## config.mk

```make
export PLATFORM = asap7
export DESIGN_NAME = ccc_setlen_capture_flat
export DESIGN_NICKNAME = d
export VERILOG_FILES = /design/src/rtl/ccc_setlen_capture_pkg.sv /design/src/rtl/ccc_setlen_capture_if.sv /design/src/rtl/ccc_setlen_capture.sv /design/src/flat_wrapper.sv
export SDC_FILE = /design/constraint.sdc
export NUM_CORES = 1
export LEC_CHECK = 0
export BUFFER_PORTS_ARGS = -buffer_cell BUFx4_ASAP7_75t_R
export CORE_MARGIN = 1.2
export CORE_UTILIZATION = 53
export CORNER = TC
export CTS_BUF_LIST = BUFx4_ASAP7_75t_R BUFx8_ASAP7_75t_R BUFx16f_ASAP7_75t_R
export DETAILED_ROUTE_END_ITERATION = 10
export GPL_TIMING_DRIVEN = 0
export PLACE_DENSITY = 0.79
export SLEW_MARGIN = 20
export SYNTH_ARGS = -nofsm -noshare
export SYNTH_HDL_FRONTEND = slang
export SYNTH_SLANG_ARGS = --single-unit
```

## constraint.sdc

```tcl
# times in ps, capacitances in fF
create_clock -name clk_i -period 300 [get_ports clk_i]
set_input_delay 30 -clock clk_i [delete_from_list [all_inputs] [get_ports clk_i]]
set_output_delay 30 -clock clk_i [all_outputs]
set_load 3 [all_outputs]
```

## src/rtl/ccc_setlen_capture_pkg.sv

```systemverilog
// rtl/ccc_setlen_capture_pkg.sv - CCC codes and FSM state type for SETMWL/SETMRL capture (SETMRL_IBIL_EN adds BYTE_IBI)
package ccc_setlen_capture_pkg;

    localparam logic [7:0] CCC_SETMWL_BC  = 8'h09;
    localparam logic [7:0] CCC_SETMRL_BC  = 8'h0A;
    localparam logic [7:0] CCC_SETMWL_DIR = 8'h89;
    localparam logic [7:0] CCC_SETMRL_DIR = 8'h8A;

    typedef enum logic [2:0] {
        ST_IDLE,
        ST_WAIT_ADDR,
        ST_BYTE_HI,
        ST_BYTE_LO,
`ifdef SETMRL_IBIL_EN
        ST_BYTE_IBI,
`endif
        ST_DONE,
        ST_SKIP
    } setlen_state_e;

    // A frame cut short here leaves a length half-received.
    function automatic logic len_pending(setlen_state_e s);
        return (s == ST_BYTE_HI) || (s == ST_BYTE_LO);
    endfunction

endpackage

```

## src/rtl/ccc_setlen_capture_if.sv

```systemverilog
// rtl/ccc_setlen_capture_if.sv - byte receiver / config block signals of the SETMWL/SETMRL capture stage
interface ccc_setlen_capture_if;
    logic        ccc_valid_i;
    logic [7:0]  ccc_i;
    logic        addr_valid_i;
    logic [6:0]  addr_i;
    logic        addr_rnw_i;
    logic [6:0]  target_dyn_addr_i;
    logic        target_dyn_addr_valid_i;
    logic        byte_valid_i;
    logic [7:0]  byte_i;
    logic        byte_ready_o;
    logic        parity_err_i;
    logic        rstart_i;
    logic        stop_i;
    logic        set_mwl_o;
    logic        set_mrl_o;
    logic        set_ibil_o;
    logic [15:0] mwl_o;
    logic [15:0] mrl_o;
    logic [7:0]  ibil_o;
    logic        busy_o;
    logic        err_o;

    modport master (
        output ccc_valid_i, ccc_i, addr_valid_i, addr_i, addr_rnw_i,
               target_dyn_addr_i, target_dyn_addr_valid_i, byte_valid_i, byte_i,
               parity_err_i, rstart_i, stop_i,
        input  byte_ready_o, set_mwl_o, set_mrl_o, set_ibil_o, mwl_o, mrl_o,
               ibil_o, busy_o, err_o
    );

    modport slave (
        input  ccc_valid_i, ccc_i, addr_valid_i, addr_i, addr_rnw_i,
               target_dyn_addr_i, target_dyn_addr_valid_i, byte_valid_i, byte_i,
               parity_err_i, rstart_i, stop_i,
        output byte_ready_o, set_mwl_o, set_mrl_o, set_ibil_o, mwl_o, mrl_o,
               ibil_o, busy_o, err_o
    );
endinterface

```

## src/rtl/ccc_setlen_capture.sv

```systemverilog
// rtl/ccc_setlen_capture.sv - SETMWL/SETMRL payload capture; SETMRL_IBIL_EN enables the optional IBI length byte
module ccc_setlen_capture
    import ccc_setlen_capture_pkg::*;
#(
    parameter int MIN_LEN = 8
) (
    input logic                 clk_i,
    input logic                 rst_i,
    ccc_setlen_capture_if.slave bus
);

    localparam logic [15:0] MIN_LEN_W = 16'(MIN_LEN);

    setlen_state_e state;
    logic [7:0]    hi_q;
    logic          is_mrl_q;
    logic          is_dir_q;
    logic [15:0]   mwl_q;
    logic [15:0]   mrl_q;
    logic          set_mwl_q;
    logic          set_mrl_q;
    logic          err_q;
    logic          byte_ready;
    logic          take_byte;
    logic          in_byte_state;
    logic          addr_match;
    logic [15:0]   len_w;

    always_comb begin
        byte_ready = 1'b0;
        case (state)
            ST_BYTE_HI, ST_BYTE_LO, ST_DONE, ST_SKIP: byte_ready = 1'b1;
`ifdef SETMRL_IBIL_EN
            ST_BYTE_IBI:                              byte_ready = 1'b1;
`endif
            default:                                  byte_ready = 1'b0;
        endcase
    end

`ifdef SETMRL_IBIL_EN
    assign in_byte_state = len_pending(state) || (state == ST_BYTE_IBI);
`else
    assign in_byte_state = len_pending(state);
`endif

    // Frame terminators and parity errors outrank a coincident byte.
    assign take_byte  = bus.byte_valid_i && byte_ready && !bus.stop_i
                        && !bus.rstart_i && !bus.parity_err_i;
    assign addr_match = bus.target_dyn_addr_valid_i && !bus.addr_rnw_i
                        && (bus.addr_i == bus.target_dyn_addr_i);
    assign len_w      = {hi_q, bus.byte_i};

    always_ff @(posedge clk_i) begin
        if (rst_i) begin
            state     <= ST_IDLE;
            hi_q      <= '0;
            is_mrl_q  <= 1'b0;
            is_dir_q  <= 1'b0;
            mwl_q     <= '0;
            mrl_q     <= '0;
            set_mwl_q <= 1'b0;
            set_mrl_q <= 1'b0;
            err_q     <= 1'b0;
        end else begin
            set_mwl_q <= 1'b0;
            set_mrl_q <= 1'b0;
            err_q     <= 1'b0;
            if (state == ST_IDLE) begin
                if (bus.ccc_valid_i) begin
                    case (bus.ccc_i)
                        CCC_SETMWL_BC:  begin is_mrl_q <= 1'b0; is_dir_q <= 1'b0; state <= ST_BYTE_HI;   end
                        CCC_SETMRL_BC:  begin is_mrl_q <= 1'b1; is_dir_q <= 1'b0; state <= ST_BYTE_HI;   end
                        CCC_SETMWL_DIR: begin is_mrl_q <= 1'b0; is_dir_q <= 1'b1; state <= ST_WAIT_ADDR; end
                        CCC_SETMRL_DIR: begin is_mrl_q <= 1'b1; is_dir_q <= 1'b1; state <= ST_WAIT_ADDR; end
                        default:        state <= ST_IDLE;
                    endcase
                end
            end else if (bus.stop_i) begin
                err_q <= len_pending(state);
                state <= ST_IDLE;
            end else if (bus.rstart_i && state != ST_WAIT_ADDR) begin
                err_q <= len_pending(state);
                state <= is_dir_q ? ST_WAIT_ADDR : ST_IDLE;
            end else if (bus.parity_err_i && in_byte_state) begin
                err_q <= 1'b1;
                state <= ST_SKIP;
            end else if (state == ST_WAIT_ADDR) begin
                if (bus.addr_valid_i) state <= addr_match ? ST_BYTE_HI : ST_SKIP;
            end else if (take_byte) begin
                case (state)
                    ST_BYTE_HI: begin
                        hi_q  <= bus.byte_i;
                        state <= ST_BYTE_LO;
                    end
                    ST_BYTE_LO: begin
                        if (len_w >= MIN_LEN_W) begin
                            if (is_mrl_q) begin
                                mrl_q     <= len_w;
                                set_mrl_q <= 1'b1;
                            end else begin
                                mwl_q     <= len_w;
                                set_mwl_q <= 1'b1;
                            end
                        end else begin
                            err_q <= 1'b1;
                        end
`ifdef SETMRL_IBIL_EN
                        state <= is_mrl_q ? ST_BYTE_IBI : ST_DONE;
`else
                        state <= ST_DONE;
`endif
                    end
`ifdef SETMRL_IBIL_EN
                    ST_BYTE_IBI: state <= ST_DONE;
`endif
                    default: state <= state;
                endcase
            end
        end
    end

`ifdef SETMRL_IBIL_EN
    logic [7:0] ibil_q;
    logic       set_ibil_q;

    always_ff @(posedge clk_i) begin
        if (rst_i) begin
            ibil_q     <= '0;
            set_ibil_q <= 1'b0;
        end else begin
            set_ibil_q <= (state == ST_BYTE_IBI) && take_byte;
            if ((state == ST_BYTE_IBI) && take_byte) ibil_q <= bus.byte_i;
        end
    end

    assign bus.ibil_o     = ibil_q;
    assign bus.set_ibil_o = set_ibil_q;
`else
    assign bus.ibil_o     = 8'h00;
    assign bus.set_ibil_o = 1'b0;
`endif

    assign bus.byte_ready_o = byte_ready;
    assign bus.busy_o       = (state != ST_IDLE);
    assign bus.set_mwl_o    = set_mwl_q;
    assign bus.set_mrl_o    = set_mrl_q;
    assign bus.mwl_o        = mwl_q;
    assign bus.mrl_o        = mrl_q;
    assign bus.err_o        = err_q;

endmodule
```

## src/flat_wrapper.sv

```systemverilog
// flat-port wrapper written by rule: the top's interface ports become plain ports
module ccc_setlen_capture_flat import ccc_setlen_capture_pkg::*;
#(
    parameter int MIN_LEN = 8
)
  (clk_i, rst_i, bus_ccc_valid_i, bus_ccc_i, bus_addr_valid_i, bus_addr_i, bus_addr_rnw_i, bus_target_dyn_addr_i, bus_target_dyn_addr_valid_i, bus_byte_valid_i, bus_byte_i, bus_parity_err_i, bus_rstart_i, bus_stop_i, bus_byte_ready_o, bus_set_mwl_o, bus_set_mrl_o, bus_set_ibil_o, bus_mwl_o, bus_mrl_o, bus_ibil_o, bus_busy_o, bus_err_o);
  ccc_setlen_capture_if bus_i ();
  input logic clk_i;
  input logic rst_i;
  input wire logic [$bits(bus_i.ccc_valid_i)-1:0] bus_ccc_valid_i;
  input wire logic [$bits(bus_i.ccc_i)-1:0] bus_ccc_i;
  input wire logic [$bits(bus_i.addr_valid_i)-1:0] bus_addr_valid_i;
  input wire logic [$bits(bus_i.addr_i)-1:0] bus_addr_i;
  input wire logic [$bits(bus_i.addr_rnw_i)-1:0] bus_addr_rnw_i;
  input wire logic [$bits(bus_i.target_dyn_addr_i)-1:0] bus_target_dyn_addr_i;
  input wire logic [$bits(bus_i.target_dyn_addr_valid_i)-1:0] bus_target_dyn_addr_valid_i;
  input wire logic [$bits(bus_i.byte_valid_i)-1:0] bus_byte_valid_i;
  input wire logic [$bits(bus_i.byte_i)-1:0] bus_byte_i;
  input wire logic [$bits(bus_i.parity_err_i)-1:0] bus_parity_err_i;
  input wire logic [$bits(bus_i.rstart_i)-1:0] bus_rstart_i;
  input wire logic [$bits(bus_i.stop_i)-1:0] bus_stop_i;
  output wire logic [$bits(bus_i.byte_ready_o)-1:0] bus_byte_ready_o;
  output wire logic [$bits(bus_i.set_mwl_o)-1:0] bus_set_mwl_o;
  output wire logic [$bits(bus_i.set_mrl_o)-1:0] bus_set_mrl_o;
  output wire logic [$bits(bus_i.set_ibil_o)-1:0] bus_set_ibil_o;
  output wire logic [$bits(bus_i.mwl_o)-1:0] bus_mwl_o;
  output wire logic [$bits(bus_i.mrl_o)-1:0] bus_mrl_o;
  output wire logic [$bits(bus_i.ibil_o)-1:0] bus_ibil_o;
  output wire logic [$bits(bus_i.busy_o)-1:0] bus_busy_o;
  output wire logic [$bits(bus_i.err_o)-1:0] bus_err_o;
  assign bus_i.ccc_valid_i = bus_ccc_valid_i;
  assign bus_i.ccc_i = bus_ccc_i;
  assign bus_i.addr_valid_i = bus_addr_valid_i;
  assign bus_i.addr_i = bus_addr_i;
  assign bus_i.addr_rnw_i = bus_addr_rnw_i;
  assign bus_i.target_dyn_addr_i = bus_target_dyn_addr_i;
  assign bus_i.target_dyn_addr_valid_i = bus_target_dyn_addr_valid_i;
  assign bus_i.byte_valid_i = bus_byte_valid_i;
  assign bus_i.byte_i = bus_byte_i;
  assign bus_i.parity_err_i = bus_parity_err_i;
  assign bus_i.rstart_i = bus_rstart_i;
  assign bus_i.stop_i = bus_stop_i;
  assign bus_byte_ready_o = bus_i.byte_ready_o;
  assign bus_set_mwl_o = bus_i.set_mwl_o;
  assign bus_set_mrl_o = bus_i.set_mrl_o;
  assign bus_set_ibil_o = bus_i.set_ibil_o;
  assign bus_mwl_o = bus_i.mwl_o;
  assign bus_mrl_o = bus_i.mrl_o;
  assign bus_ibil_o = bus_i.ibil_o;
  assign bus_busy_o = bus_i.busy_o;
  assign bus_err_o = bus_i.err_o;
  ccc_setlen_capture #(.MIN_LEN(MIN_LEN)) u_core (.clk_i(clk_i), .rst_i(rst_i), .bus(bus_i));
endmodule
```

==> summary.txt, run 1 <==
Pwr
  – Tot Pwr: 0.397 mW
  – Leakage power: 48.0 nW
  – Max VDD drop: 2.67 mV
  – Pwr Density: 8160 nW/um2

Yosys
  – Area leader, netlist: DFFHQNx1
  – Share of the synthesized area in the top cell type: 0.368
  – Adder-cell share of the synthesized area: 0
  – Synth warnings: 1
  – Compound-Gate Fraction of Synth Area: 0.245
  – Count leader, synth: INVx1
  – Syn avg cell area: 0.134 um2
  – Unique masters post-synth: 33
  – Flops & latches, synth: 48
  – Most common library cells after synthesis: 56 x INVx1, 48 x DFFHQNx1, 33 x AOI211x1
  – Post-synthesis sequential area ratio: 0.368
  – Xor-xnor portion of the synthesized cell area: 0.0380
  – Mapped cell area: 38.0 um2
  – Main flop type after synthesis: DFFHQNx1
  – Synthesized instance count: 284
  – FFs w/ async S/R, synth: 0
  – Post-synthesis simple-gate area fraction: 0.204
  – Main combinational cell family by area after synthesis: compound AO/OA/AOI/OAI gates
  – Synth top area cells: DFFHQNx1 37%, AOI211x1 15%, AND4x1 8.6%, INVx1 6.4%, BUFx2 4.0%

Setup path
  – Critical path origin: u_core.hi_q[0]$_SDFFE_PP0P_
  – Crit path max fanout: 10
  – Crit-path max cell delay: 70 ps
  – Number of cells on the critical path: 7
  – CP startpoint kind: register
  – WP buf/inv: 2
  – Worst Path Required: 344 ps
  – R2r setup slk: 19 ps
  – Worst-path cell chain: AND2x4 > AND5x2 > AND3x2 > OR5x1 > BUFx6f > BUFx12f > AOI211x1
  – CP Class: register to register
  – CP max-delay cell: DFFHQNx1
  – Setup crit end: u_core.bus.mwl_o[13]$_SDFFE_PP0P_
  – Worst path top cell family by delay: simple AND/OR/NAND/NOR gates
  – Arrival @ worst endpoint: ~330 ps
  – Reg2reg end: u_core.bus.mwl_o[13]$_SDFFE_PP0P_
  – Reg2reg path depth: 7
  – Worst r2r src: u_core.hi_q[0]$_SDFFE_PP0P_
  – CP endpoint kind: register

STA
  – Max-slew headroom: 0.814
  – Clock Skew: 4.00 ps
  – TNS Setup: 0 ps
  – Worst-Margin Slew: 59.6 ps
  – FMAX: around 3600 MHz
  – Final Max Tran Viols: 0
  – Final period util: 0.938
  – Setup-failing EPs final: 0
  – Worst setup margin: about 19 ps
  – Min Clock Period, post-route: 281 ps
  – Hold Slack: between 9 and 10 ps
  – Final hold violations: 0
  – RSZ-0062 raised after global routing: no

Finish
  – Area grow syn2layout: 28.1%
  – # diodes: 0
  – Post-Layout Cell Count: roughly 440
  – Nets: just over 400
  – Share of cells above drive strength 1: 0.395

Detailed routing
  – DRT Pass-1 Iters: 2
  – M3 wire length: between 300 and 400 um
  – Routed via count divided by cell count: 6.67
  – Wire per inst: 1.84 um
  – Post-route M2 wirelength: 317 um
  – DRT antenna net count: 0
  – Final WL: between 800 and 900 um
  – Detailed-routed wire length on M4: 71 um
  – Drc violations: 0
  – DR iter-0 viols: 106
  – Vias: 2,902

Floorplanning
  – Die ar.: 118 um2
  – I/O pin total: between 80 and 90
  – Die width: 10.9 um
  – Core area: 68.2 um2
  – Starting density of the core: 0.557
  – Chip Height: roughly 11 um
  – # rows: 30

Clocking
  – CTS tree: built
  – Clock transition at path regs: approximately 28 ps
  – Hold bufs inserted after CTS: 1
  – Num CTS Buffers: 5
  – Resized Gates After CTS: 0
  – CTS sink cnt: between 40 and 50
  – Clk Latency, worst-skew pair: roughly 58 ps
  – Clock root buffer: BUFx4
  – H-tree levels: 2
  – Clk buf depth: 2
  – Post-CTS Setup Bufs: 0

Placement
  – Routability cong.: 0.558
  – Pre-CTS WS: between 20 and 25 ps
  – Placed cells: about 430
  – DP HPWL: between 600 and 700 um
  – I/O Buffers: 74

Global route
  – Vias in the first global route: 2,733
  – First-pass GRT wire length: 1.29 mm
  – Total track usage: 0.0812
  – Gr ovfl total: 0
  – Largest net degree at the start of global routing: 16

Hold path
  – Hold crit path type: input port to register
  – Hold Path Cell Cnt: 2

Flow run
  – Max cap viols: 0

Outcome
  – Run status: finished clean
==> worst min-delay path by stage <==
stage                                                    to                               from  slack (ps)
after CTS                       u_core.hi_q[1]$_SDFFE_PP0P_                      bus_byte_i[1]           9
final                           u_core.hi_q[4]$_SDFFE_PP0P_                      bus_byte_i[4]           9
after floorplan                u_core.is_dir_q$_SDFFE_PP0P_                       bus_ccc_i[7]          49
after detailed placement   u_core.bus.mrl_o[6]$_SDFFE_PP0P_   u_core.bus.mrl_o[6]$_SDFFE_PP0P_          58
after global routing            u_core.hi_q[4]$_SDFFE_PP0P_                      bus_byte_i[4]           7
after global placement    u_core.bus.mwl_o[14]$_SDFFE_PP0P_  u_core.bus.mwl_o[14]$_SDFFE_PP0P_          58
==> layout by cell type, fill, tap and decap left out, types with 2 or more instances in the layout <==
cell type / netlist / routed
AOI221x1: 2 / 2
BUFx4: 0 / 79
OA21x2: 3 / 3
BUFx12f: 2 / 2
XOR2x2: 2 / 2
OR5x1: 3 / 3
OR3x1: 7 / 7
NAND2x1: 13 / 13
OAI21x1: 4 / 4
XNOR2x2: 7 / 7
AND5x1: 3 / 3
BUFx2: 21 / 22
TIELOx1: 1 / 9
INVx1: 56 / 56
BUFx3: 6 / 6
AO32x1: 2 / 2
AOI211x1: 33 / 33
OA211x2: 13 / 13
BUFx6f: 3 / 3
OR4x1: 2 / 2
AND4x1: 32 / 32
DFFHQNx1: 48 / 48
AO21x1: 4 / 4
NAND3x1: 2 / 2
AND4x2: 3 / 3
AND3x1: 4 / 4
==> per-layer routing <==
| metal | GRT usage | part of all wire |
|---|---|---|
| M7 | 0 | 0 |
| M6 | 0 | 0 |
| M5 | 0.0341 | 0.055 |
| M4 | 0.0243 | 0.089 |
| M3 | 0.155 | 0.46 |
| M2 | 0.182 | 0.40 |
==> power breakdown <==
group / switching, mW / internal (mW) / leakage [nW] / total (mW)
Clock: 0.0633 / 0.0551 / 1.24 / 0.118
Combinational: 0.0416 / 0.0412 / 36.3 / 0.0829
Sequential: 0.00283 / 0.193 / 10.5 / 0.196
==> metrics by stage <==
step / util / area [um2]
detailed placement: 0.699 / 47.7
global route: 0.714 / 48.7
global placement: 0.699 / 47.7
CTS: 0.714 / 48.7
finish: 0.714 / 48.7
floorplan: - / 38.4
==> worst reg2reg max path, delay by kind of cell, from the launching register on <==
| family | cells | stage delay [ps] |
|---|---|---|
| and+or+nand+nor | 4 | 132 |
| DFF | 1 | 70 |
| buffers and inverters | 2 | 49 |
| AOI/OAI and AO/OA | 1 | 16 |
==> registers in the layout, summed over array words and instances, names as in the netlist <==
signal and count:
u_core.bus.err_o 1, u_core.bus.mrl_o 16, u_core.bus.mwl_o 16, u_core.bus.set_mrl_o 1, u_core.bus.set_mwl_o 1, u_core.hi_q 8
u_core.is_dir_q 1, u_core.is_mrl_q 1, u_core.state 3
==> cell families (layout without fill, tap and decap cells) <==
group           Yosys count  in the layout
buf+inv                  88            171
flops                    48             48
simple gates             75             75
other cells               1              9
compound gates           63             63
xor+xnor                  9              9
==> cell type report <==
class                      count  area, um2
clock inverter                 2      0.131
buffer                        32       3.02
tap                           60       1.75
tie                            9      0.394
multi-input combinational    147       18.5
fill                         366       19.5
timing repair buffer          75       7.63
inverter                      56       2.45
clock buffer                   6      0.831
sequential                    48       14.0
Note: power is estimated with default switching activity, not from simulation.
==> run 2: changes to the inputs <==
--- a/config.mk
+++ b/config.mk
@@ -6,13 +6,14 @@
 export NUM_CORES = 1
 export LEC_CHECK = 0
 export BUFFER_PORTS_ARGS = -buffer_cell BUFx4_ASAP7_75t_R
+export CAP_MARGIN = 20
 export CORE_MARGIN = 1.2
 export CORE_UTILIZATION = 53
 export CORNER = TC
 export CTS_BUF_LIST = BUFx4_ASAP7_75t_R BUFx8_ASAP7_75t_R BUFx16f_ASAP7_75t_R
 export DETAILED_ROUTE_END_ITERATION = 10
 export GPL_TIMING_DRIVEN = 0
-export PLACE_DENSITY = 0.79
+export PLACE_DENSITY = 0.8
 export SLEW_MARGIN = 20
 export SYNTH_ARGS = -nofsm -noshare
 export SYNTH_HDL_FRONTEND = slang
==> run 2 against run 1 <==
  * Global-route usage grew 0.054 points
  * Clock skew shrank 0.76 ps
  * Routed wire length grew 0.37%
  * First-iteration DRC count grew 25%
  * Final cell count is the same
  * Fmax shrank 0.96%
==> summary.txt, run 2 (synthesized netlist as in run 1, its figures left out) <==
Global route
  – Largest net degree at the start of global routing: 17 (+1)
  – Vias in the first global route: 2,756 (+0.84%)
  – Gr ovfl total: 0 (unchanged)
  – Total track usage: 0.0817 (+0.000535)
  – First-pass GRT wire length: 1.28 mm (-0.16%)

Detailed routing
  – DRT Pass-1 Iters: 4 (+2)
  – DRT antenna net count: 0 (unchanged)
  – Wire per inst: 1.85 um (+0.37%)
  – Routed via count divided by cell count: 6.58 (-1.4%)
  – Final WL: 804 um (+0.37%)
  – Drc violations: 0 (unchanged)
  – Vias: 2,862 (-1.4%)
  – DR iter-0 viols: 132 (+25%)

Pwr
  – Pwr Density: 7840 nW/um2 (-3.9%)
  – Leakage power: 47.7 nW (-0.72%)
  – Int Power: 0.270 mW (-6.7%)
  – Flop pwr share: 0.513 (+0.020)
  – Clock share of power: 0.269 (-0.029)
  – Max VDD drop: 2.36 mV (-12%)
  – Comb pwr share: 0.218 (+0.009)
  – Net switching power: 0.112 mW (+3.6%)
  – Net Sw Frac: 0.293 (+0.0212)
  – Tot Pwr: 0.382 mW (-3.9%)

Placement
  – I/O Buffers: 74 (unchanged)
  – Routability cong.: 0.560 (+0.29%)
  – Cell Area, Placed: 47.7 um2 (unchanged)
  – DP HPWL: 646 um (+1.3%)

Setup path
  – Worst Path Required: 345 ps (about the same)
  – CP startpoint kind: register
  – CP endpoint kind: register
  – Crit path max fanout: 10 (unchanged)
  – Arrival @ worst endpoint: 329 ps (+3 ps)
  – CP Class: register to register

Floorplanning
  – Chip Height: 10.9 um (unchanged)
  – Starting density of the core: 0.557 (unchanged)
  – Core area: 68.2 um2 (unchanged)
  – Die width: 10.9 um (unchanged)
  – I/O pin total: 86 (unchanged)
  – # rows: 30 (unchanged)
  – Die ar.: 118 um2 (unchanged)

Finish
  – Nets: 414 (unchanged)
  – Reg area: 14.0 um2 (unchanged)
  – Area grow syn2layout: 28.2% (about the same)
  – # fillers: 369 (+0.82%)
  – # diodes: 0 (unchanged)
  – Most frequent cells in the layout: 79 x BUFx4, 56 x INVx1, 48 x DFFHQNx1, 33 x AOI211x1, 32 x AND4x1
  – Share of cells above drive strength 1: 0.395 (unchanged)
  – Multi-input combinational cell area: 18.5 um2 (unchanged)
  – Post-route cell area: 48.7 um2 (about the same)
  – Most common cell after layout, fill and taps aside: BUFx4

Clocking
  – Clock root buffer: BUFx4
  – CTS sink cnt: 48 (unchanged)
  – Clk buf depth: 2 (unchanged)
  – Num CTS Buffers: 5 (unchanged)
  – CTS tree: built
  – Resized Gates After CTS: 0 (unchanged)
  – Clock transition at path regs: 30 ps (+2 ps)
  – Clk Latency, worst-skew pair: 59 ps (about the same)
  – H-tree levels: 2 (unchanged)

Hold path
  – Hold crit path type: input port to register

STA
  – Worst-Margin Slew: 61.6 ps (+1.96 ps)
  – Final Max Tran Viols: 0 (unchanged)
  – Setup-failing EPs final: 0 (unchanged)
  – Max-slew headroom: 0.808 (-0.00613)
  – TNS Setup: 0 ps (unchanged)
  – Final period util: 0.947 (+0.00909)
  – FMAX: 3520 MHz (-0.96%)
  – Min Clock Period, post-route: 284 ps (+2.73 ps)
  – Clock Skew: 3.24 ps (-0.760 ps)
  – RSZ-0062 raised after global routing: no
  – Final hold violations: 0 (unchanged)

Flow run
  – Max cap viols: 0 (unchanged)

Outcome
  – Run status: finished clean
-- run 2: changes by cell type in the layout (fill, tap and decap cells not counted), sizes merged --
cell,previous run,this run
BUF,113,112
CKINVDC,0,1
-- run 2: metal layers --
metal	wire [um]	GRT usage
M2	307	0.183
M6	0	0
M5	50	0.0389
M7	0	0
M3	365	0.151
M4	80	0.0269
-- run 2: final cells by class --
type	instances	area share
Buffer	32	0.0620
Clock buffer	5	0.0105
Clock inverter	3	0.00958
Inverter	56	0.0503
Multi-Input combinational cell	147	0.380
Sequential cell	48	0.287
Tap cell	60	0.0359
Tie cell	9	0.00808
Timing Repair Buffer	75	0.157
-- run 2: worst paths after layout --
check / from / slack, ps / to / depth (start not counted)
setup / recovery: u_core.hi_q[0]$_SDFFE_PP0P_ / 16 / u_core.bus.mwl_o[13]$_SDFFE_PP0P_ / 7
hold reg to reg: u_core.bus.mwl_o[11]$_SDFFE_PP0P_ / 58 / u_core.bus.mwl_o[11]$_SDFFE_PP0P_ / 1
setup reg to reg: u_core.hi_q[0]$_SDFFE_PP0P_ / 16 / u_core.bus.mwl_o[13]$_SDFFE_PP0P_ / 7
hold / removal: bus_byte_i[2] / 8 / u_core.hi_q[2]$_SDFFE_PP0P_ / 2
-- run 2: power by group through the flow --
stage               sequential [mW]  combinational (mW)  clock [mW]
floorplan                     0.204              0.0571           0
global placement              0.204              0.0816           0
detailed placement            0.204              0.0823           0
CTS                           0.196              0.0827       0.102
global route                  0.196              0.0868       0.109
finish                        0.196              0.0831       0.103
-- run 2: what timing repair did --
item,4_1_cts,5_1_grt
setup buffers,0,0
endpoints found under the setup margin,0,0
hold buffers,1,0
endpoints found under the hold margin,2,0
-- run 2: critical path: stages (launching register included) --
cell      delay [ps]
DFFHQNx1          71
AND2x4            30
AND5x2            30
AND3x2            21
OR5x1             51
BUFx6f            27
BUFx12f           22
AOI211x1          14
-- run 2: through the flow --
| stage | setup WS, ps | std cells | util | hold slack, ps |
|---|---|---|---|---|
| 2_1_floorplan | 37.7 | 292 | - | 49.4 |
| 3_3_place_gp | 23.6 | 426 | 0.699 | 58.3 |
| 3_5_place_dp | 22.0 | 426 | 0.699 | 58.5 |
| 4_1_cts | 17.7 | 435 | 0.714 | 7.31 |
| 5_1_grt | 10.7 | 435 | 0.714 | 5.23 |
| 6_report | 16.0 | 435 | 0.714 | 7.67 |
==> run 3: changes to the inputs <==
--- a/config.mk
+++ b/config.mk
@@ -12,7 +12,6 @@
 export CORNER = TC
 export CTS_BUF_LIST = BUFx4_ASAP7_75t_R BUFx8_ASAP7_75t_R BUFx16f_ASAP7_75t_R
 export DETAILED_ROUTE_END_ITERATION = 10
-export GPL_TIMING_DRIVEN = 0
 export PLACE_DENSITY = 0.8
 export SLEW_MARGIN = 20
 export SYNTH_ARGS = -nofsm -noshare
==> constraint.sdc (replaced) <==
# times in ps, capacitances in fF
create_clock -name clk_i -period 305 [get_ports clk_i]
set_input_delay 30.5 -clock clk_i [delete_from_list [all_inputs] [get_ports clk_i]]
set_output_delay 30.5 -clock clk_i [all_outputs]
set_load 3 [all_outputs]
==> run 3 against run 2 <==
  * Die area did not move
  * Sequential power about the same
  * Worst setup slack improved by 17 ps
  * Cell area decreased by 4.4%
  * Power shrank 2.5%
  * Clock skew is 0.67 ps higher
  * Global-route usage is essentially flat
  * Clock power is essentially flat
  * Combinational power is 6.1% lower
  * Critical endpoint is now u_core.bus.mrl_o[7]$_SDFFE_PP0P_
  * Hold slack got worse by 1.2 ps
  * Largest cell class unchanged
==> summary.txt, run 3 (synthesized netlist as in run 1, its figures left out) <==
Placement
  – Placed cells: 406 (-4.7%)
  – DP HPWL: 607 um (-5.9%)
  – Routability cong.: 0.549 (-1.8%)
  – Cell Area, Placed: 45.8 um2 (-3.9%)
  – I/O Buffers: 76 (+2.7%)

Detailed routing
  – Drc violations: 0 (unchanged)
  – Vias: 2,851 (-0.38%)
  – Wire per inst: 1.91 um (+3.5%)
  – Final WL: 790 um (-1.7%)
  – Routed via count divided by cell count: 6.90 (+4.9%)
  – DR iter-0 viols: 135 (+2.3%)
  – DRT antenna net count: 0 (unchanged)
  – DRT Pass-1 Iters: 2 (-2)

STA
  – Final hold violations: 0 (unchanged)
  – Worst-Margin Slew: 86.5 ps (+24.9 ps)
  – FMAX: 3670 MHz (+4.2%)
  – TNS Setup: 0 ps (unchanged)
  – Max-slew headroom: 0.730 (-0.0778)
  – Setup-failing EPs final: 0 (unchanged)
  – Hold Slack: 6.50 ps (-1.17 ps)
  – RSZ-0062 raised after global routing: no
  – Min Clock Period, post-route: 272 ps (-11.5 ps)
  – Final period util: 0.893 (-0.0533)
  – Clock Skew: 3.91 ps (+0.675 ps)
  – Final Max Tran Viols: 0 (unchanged)

Finish
  – Area grow syn2layout: 22.5%
  – Post-Layout Cell Count: 413 (-5.1%)
  – # diodes: 0 (unchanged)
  – Nets: 393 (-5.1%)
  – Most common cell after layout, fill and taps aside: BUFx4
  – Share of cells above drive strength 1: 0.357 (-0.0377)
  – # fillers: 377 (+2.2%)
  – Post-route cell area: 46.6 um2 (-4.4%)
  – Most frequent cells in the layout: 81 x BUFx4, 56 x INVx1, 48 x DFFHQNx1, 33 x AOI211x1, 32 x AND4x1

Pwr
  – Max VDD drop: 2.80 mV (+19%)
  – Leakage power: 43.6 nW (-8.5%)
  – Pwr Density: 7990 nW/um2 (+2.0%)
  – Tot Pwr: 0.372 mW (-2.5%)

Global route
  – Largest net degree at the start of global routing: 36 (+19)
  – Vias in the first global route: 2,656 (-3.6%)
  – First-pass GRT wire length: 1.29 mm (+0.23%)
  – Total track usage: 0.0819 (+0.000126)
  – Gr ovfl total: 0 (unchanged)

Setup path
  – CP endpoint kind: register
  – Arrival @ worst endpoint: 316 ps (-13 ps)
  – Reg2reg path depth: 6 (-1)
  – Crit path max fanout: 16 (+6)
  – Worst Path Required: 348 ps (+4 ps)
  – R2r setup slk: 33 ps (+17 ps)
  – CP Class: register to register
  – CP startpoint kind: register
  – Worst r2r src: u_core.hi_q[0]$_SDFFE_PP0P_
  – Reg2reg end: u_core.bus.mrl_o[7]$_SDFFE_PP0P_

Clocking
  – Clk buf depth: 2 (unchanged)
  – Num CTS Buffers: 5 (unchanged)
  – H-tree levels: 2 (unchanged)
  – Clk Latency, worst-skew pair: 58 ps (about the same)
  – Post-CTS Setup Bufs: 0 (unchanged)
  – Resized Gates After CTS: 0 (unchanged)
  – CTS sink cnt: 48 (unchanged)
  – Clock root buffer: BUFx4
  – Clock transition at path regs: 26 ps (-4 ps)
  – CTS tree: built
  – Hold bufs inserted after CTS: 0 (-1)

Hold path
  – Hold Path Cell Cnt: 2 (unchanged)
  – Hold Path Sink: u_core.bus.mrl_o[11]$_SDFFE_PP0P_
  – HP Start: rst_i
  – Hold crit path type: input port to register

Floorplanning
  – Die ar.: 118 um2 (unchanged)
  – # rows: 30 (unchanged)
  – Chip Height: 10.9 um (unchanged)
  – Die width: 10.9 um (unchanged)
  – I/O pin total: 86 (unchanged)
  – Core area: 68.2 um2 (unchanged)
  – Starting density of the core: 0.557 (unchanged)

Flow run
  – Max cap viols: 0 (unchanged)

Outcome
  – Run status: finished clean
==> run 3: through the flow <==
step,utilization,worst slack (ps)
6_report,0.682,32.5
5_1_grt,0.682,25.2
4_1_cts,0.682,34.7
3_5_place_dp,0.671,39.4
3_3_place_gp,0.671,41.3
2_1_floorplan,-,42.7
==> run 3: how the worst max path moves through the flow <==
| stage | to | from | slack [ps] | depth (start not counted) |
|---|---|---|---|---|
| after floorplan | u_core.bus.mwl_o[10]$_SDFFE_PP0P_ | u_core.hi_q[0]$_SDFFE_PP0P_ | 43 | 7 |
| after global placement | u_core.bus.mrl_o[3]$_SDFFE_PP0P_ | u_core.hi_q[0]$_SDFFE_PP0P_ | 41 | 6 |
| after detailed placement | u_core.bus.mrl_o[3]$_SDFFE_PP0P_ | u_core.hi_q[0]$_SDFFE_PP0P_ | 39 | 6 |
| after CTS | u_core.bus.mrl_o[3]$_SDFFE_PP0P_ | u_core.hi_q[0]$_SDFFE_PP0P_ | 35 | 6 |
| after global routing | bus_busy_o | u_core.state[2]$_SDFFE_PP0P_ | 25 | 3 |
| final | u_core.bus.mrl_o[7]$_SDFFE_PP0P_ | u_core.hi_q[0]$_SDFFE_PP0P_ | 33 | 6 |
==> run 3: cell type report <==
| cell class | count | area (um2) | area share |
|---|---|---|---|
| flip-flops and latches | 48 | 14.0 | 0.301 |
| inverters | 56 | 2.45 | 0.0526 |
| repair buffers | 86 | 8.69 | 0.187 |
| multi-input cells | 147 | 18.5 | 0.397 |
| well taps | 60 | 1.75 | 0.0376 |
| tie cells | 9 | 0.394 | 0.00845 |
| clock buffers | 6 | 0.685 | 0.0147 |
| clock inverters | 1 | 0.102 | 0.00219 |
==> run 3: worst max-delay path, stage by stage, from the launching register on <==
cell      delay, ps
DFFHQNx1         70
AND2x4           30
AND5x2           31
AND3x2           20
OR5x1            44
BUFx3            36
AOI211x1         21
==> run 3: routing by layer <==
layer	vias to the layer above	track usage	wire, um
M1	1118	-	-
M2	1469	0.192	307
M3	206	0.140	353
M4	58	0.0306	76
M5	0	0.0409	52
M6	0	0	0
M7	-	0	0
==> run 3: power by group <==
part | internal, mW | switching, mW | leakage, nW
Sequential | 0.190 | 0.00318 | 10.5
Clock | 0.0429 | 0.0580 | 0.964
Combinational | 0.0381 | 0.0399 | 32.2
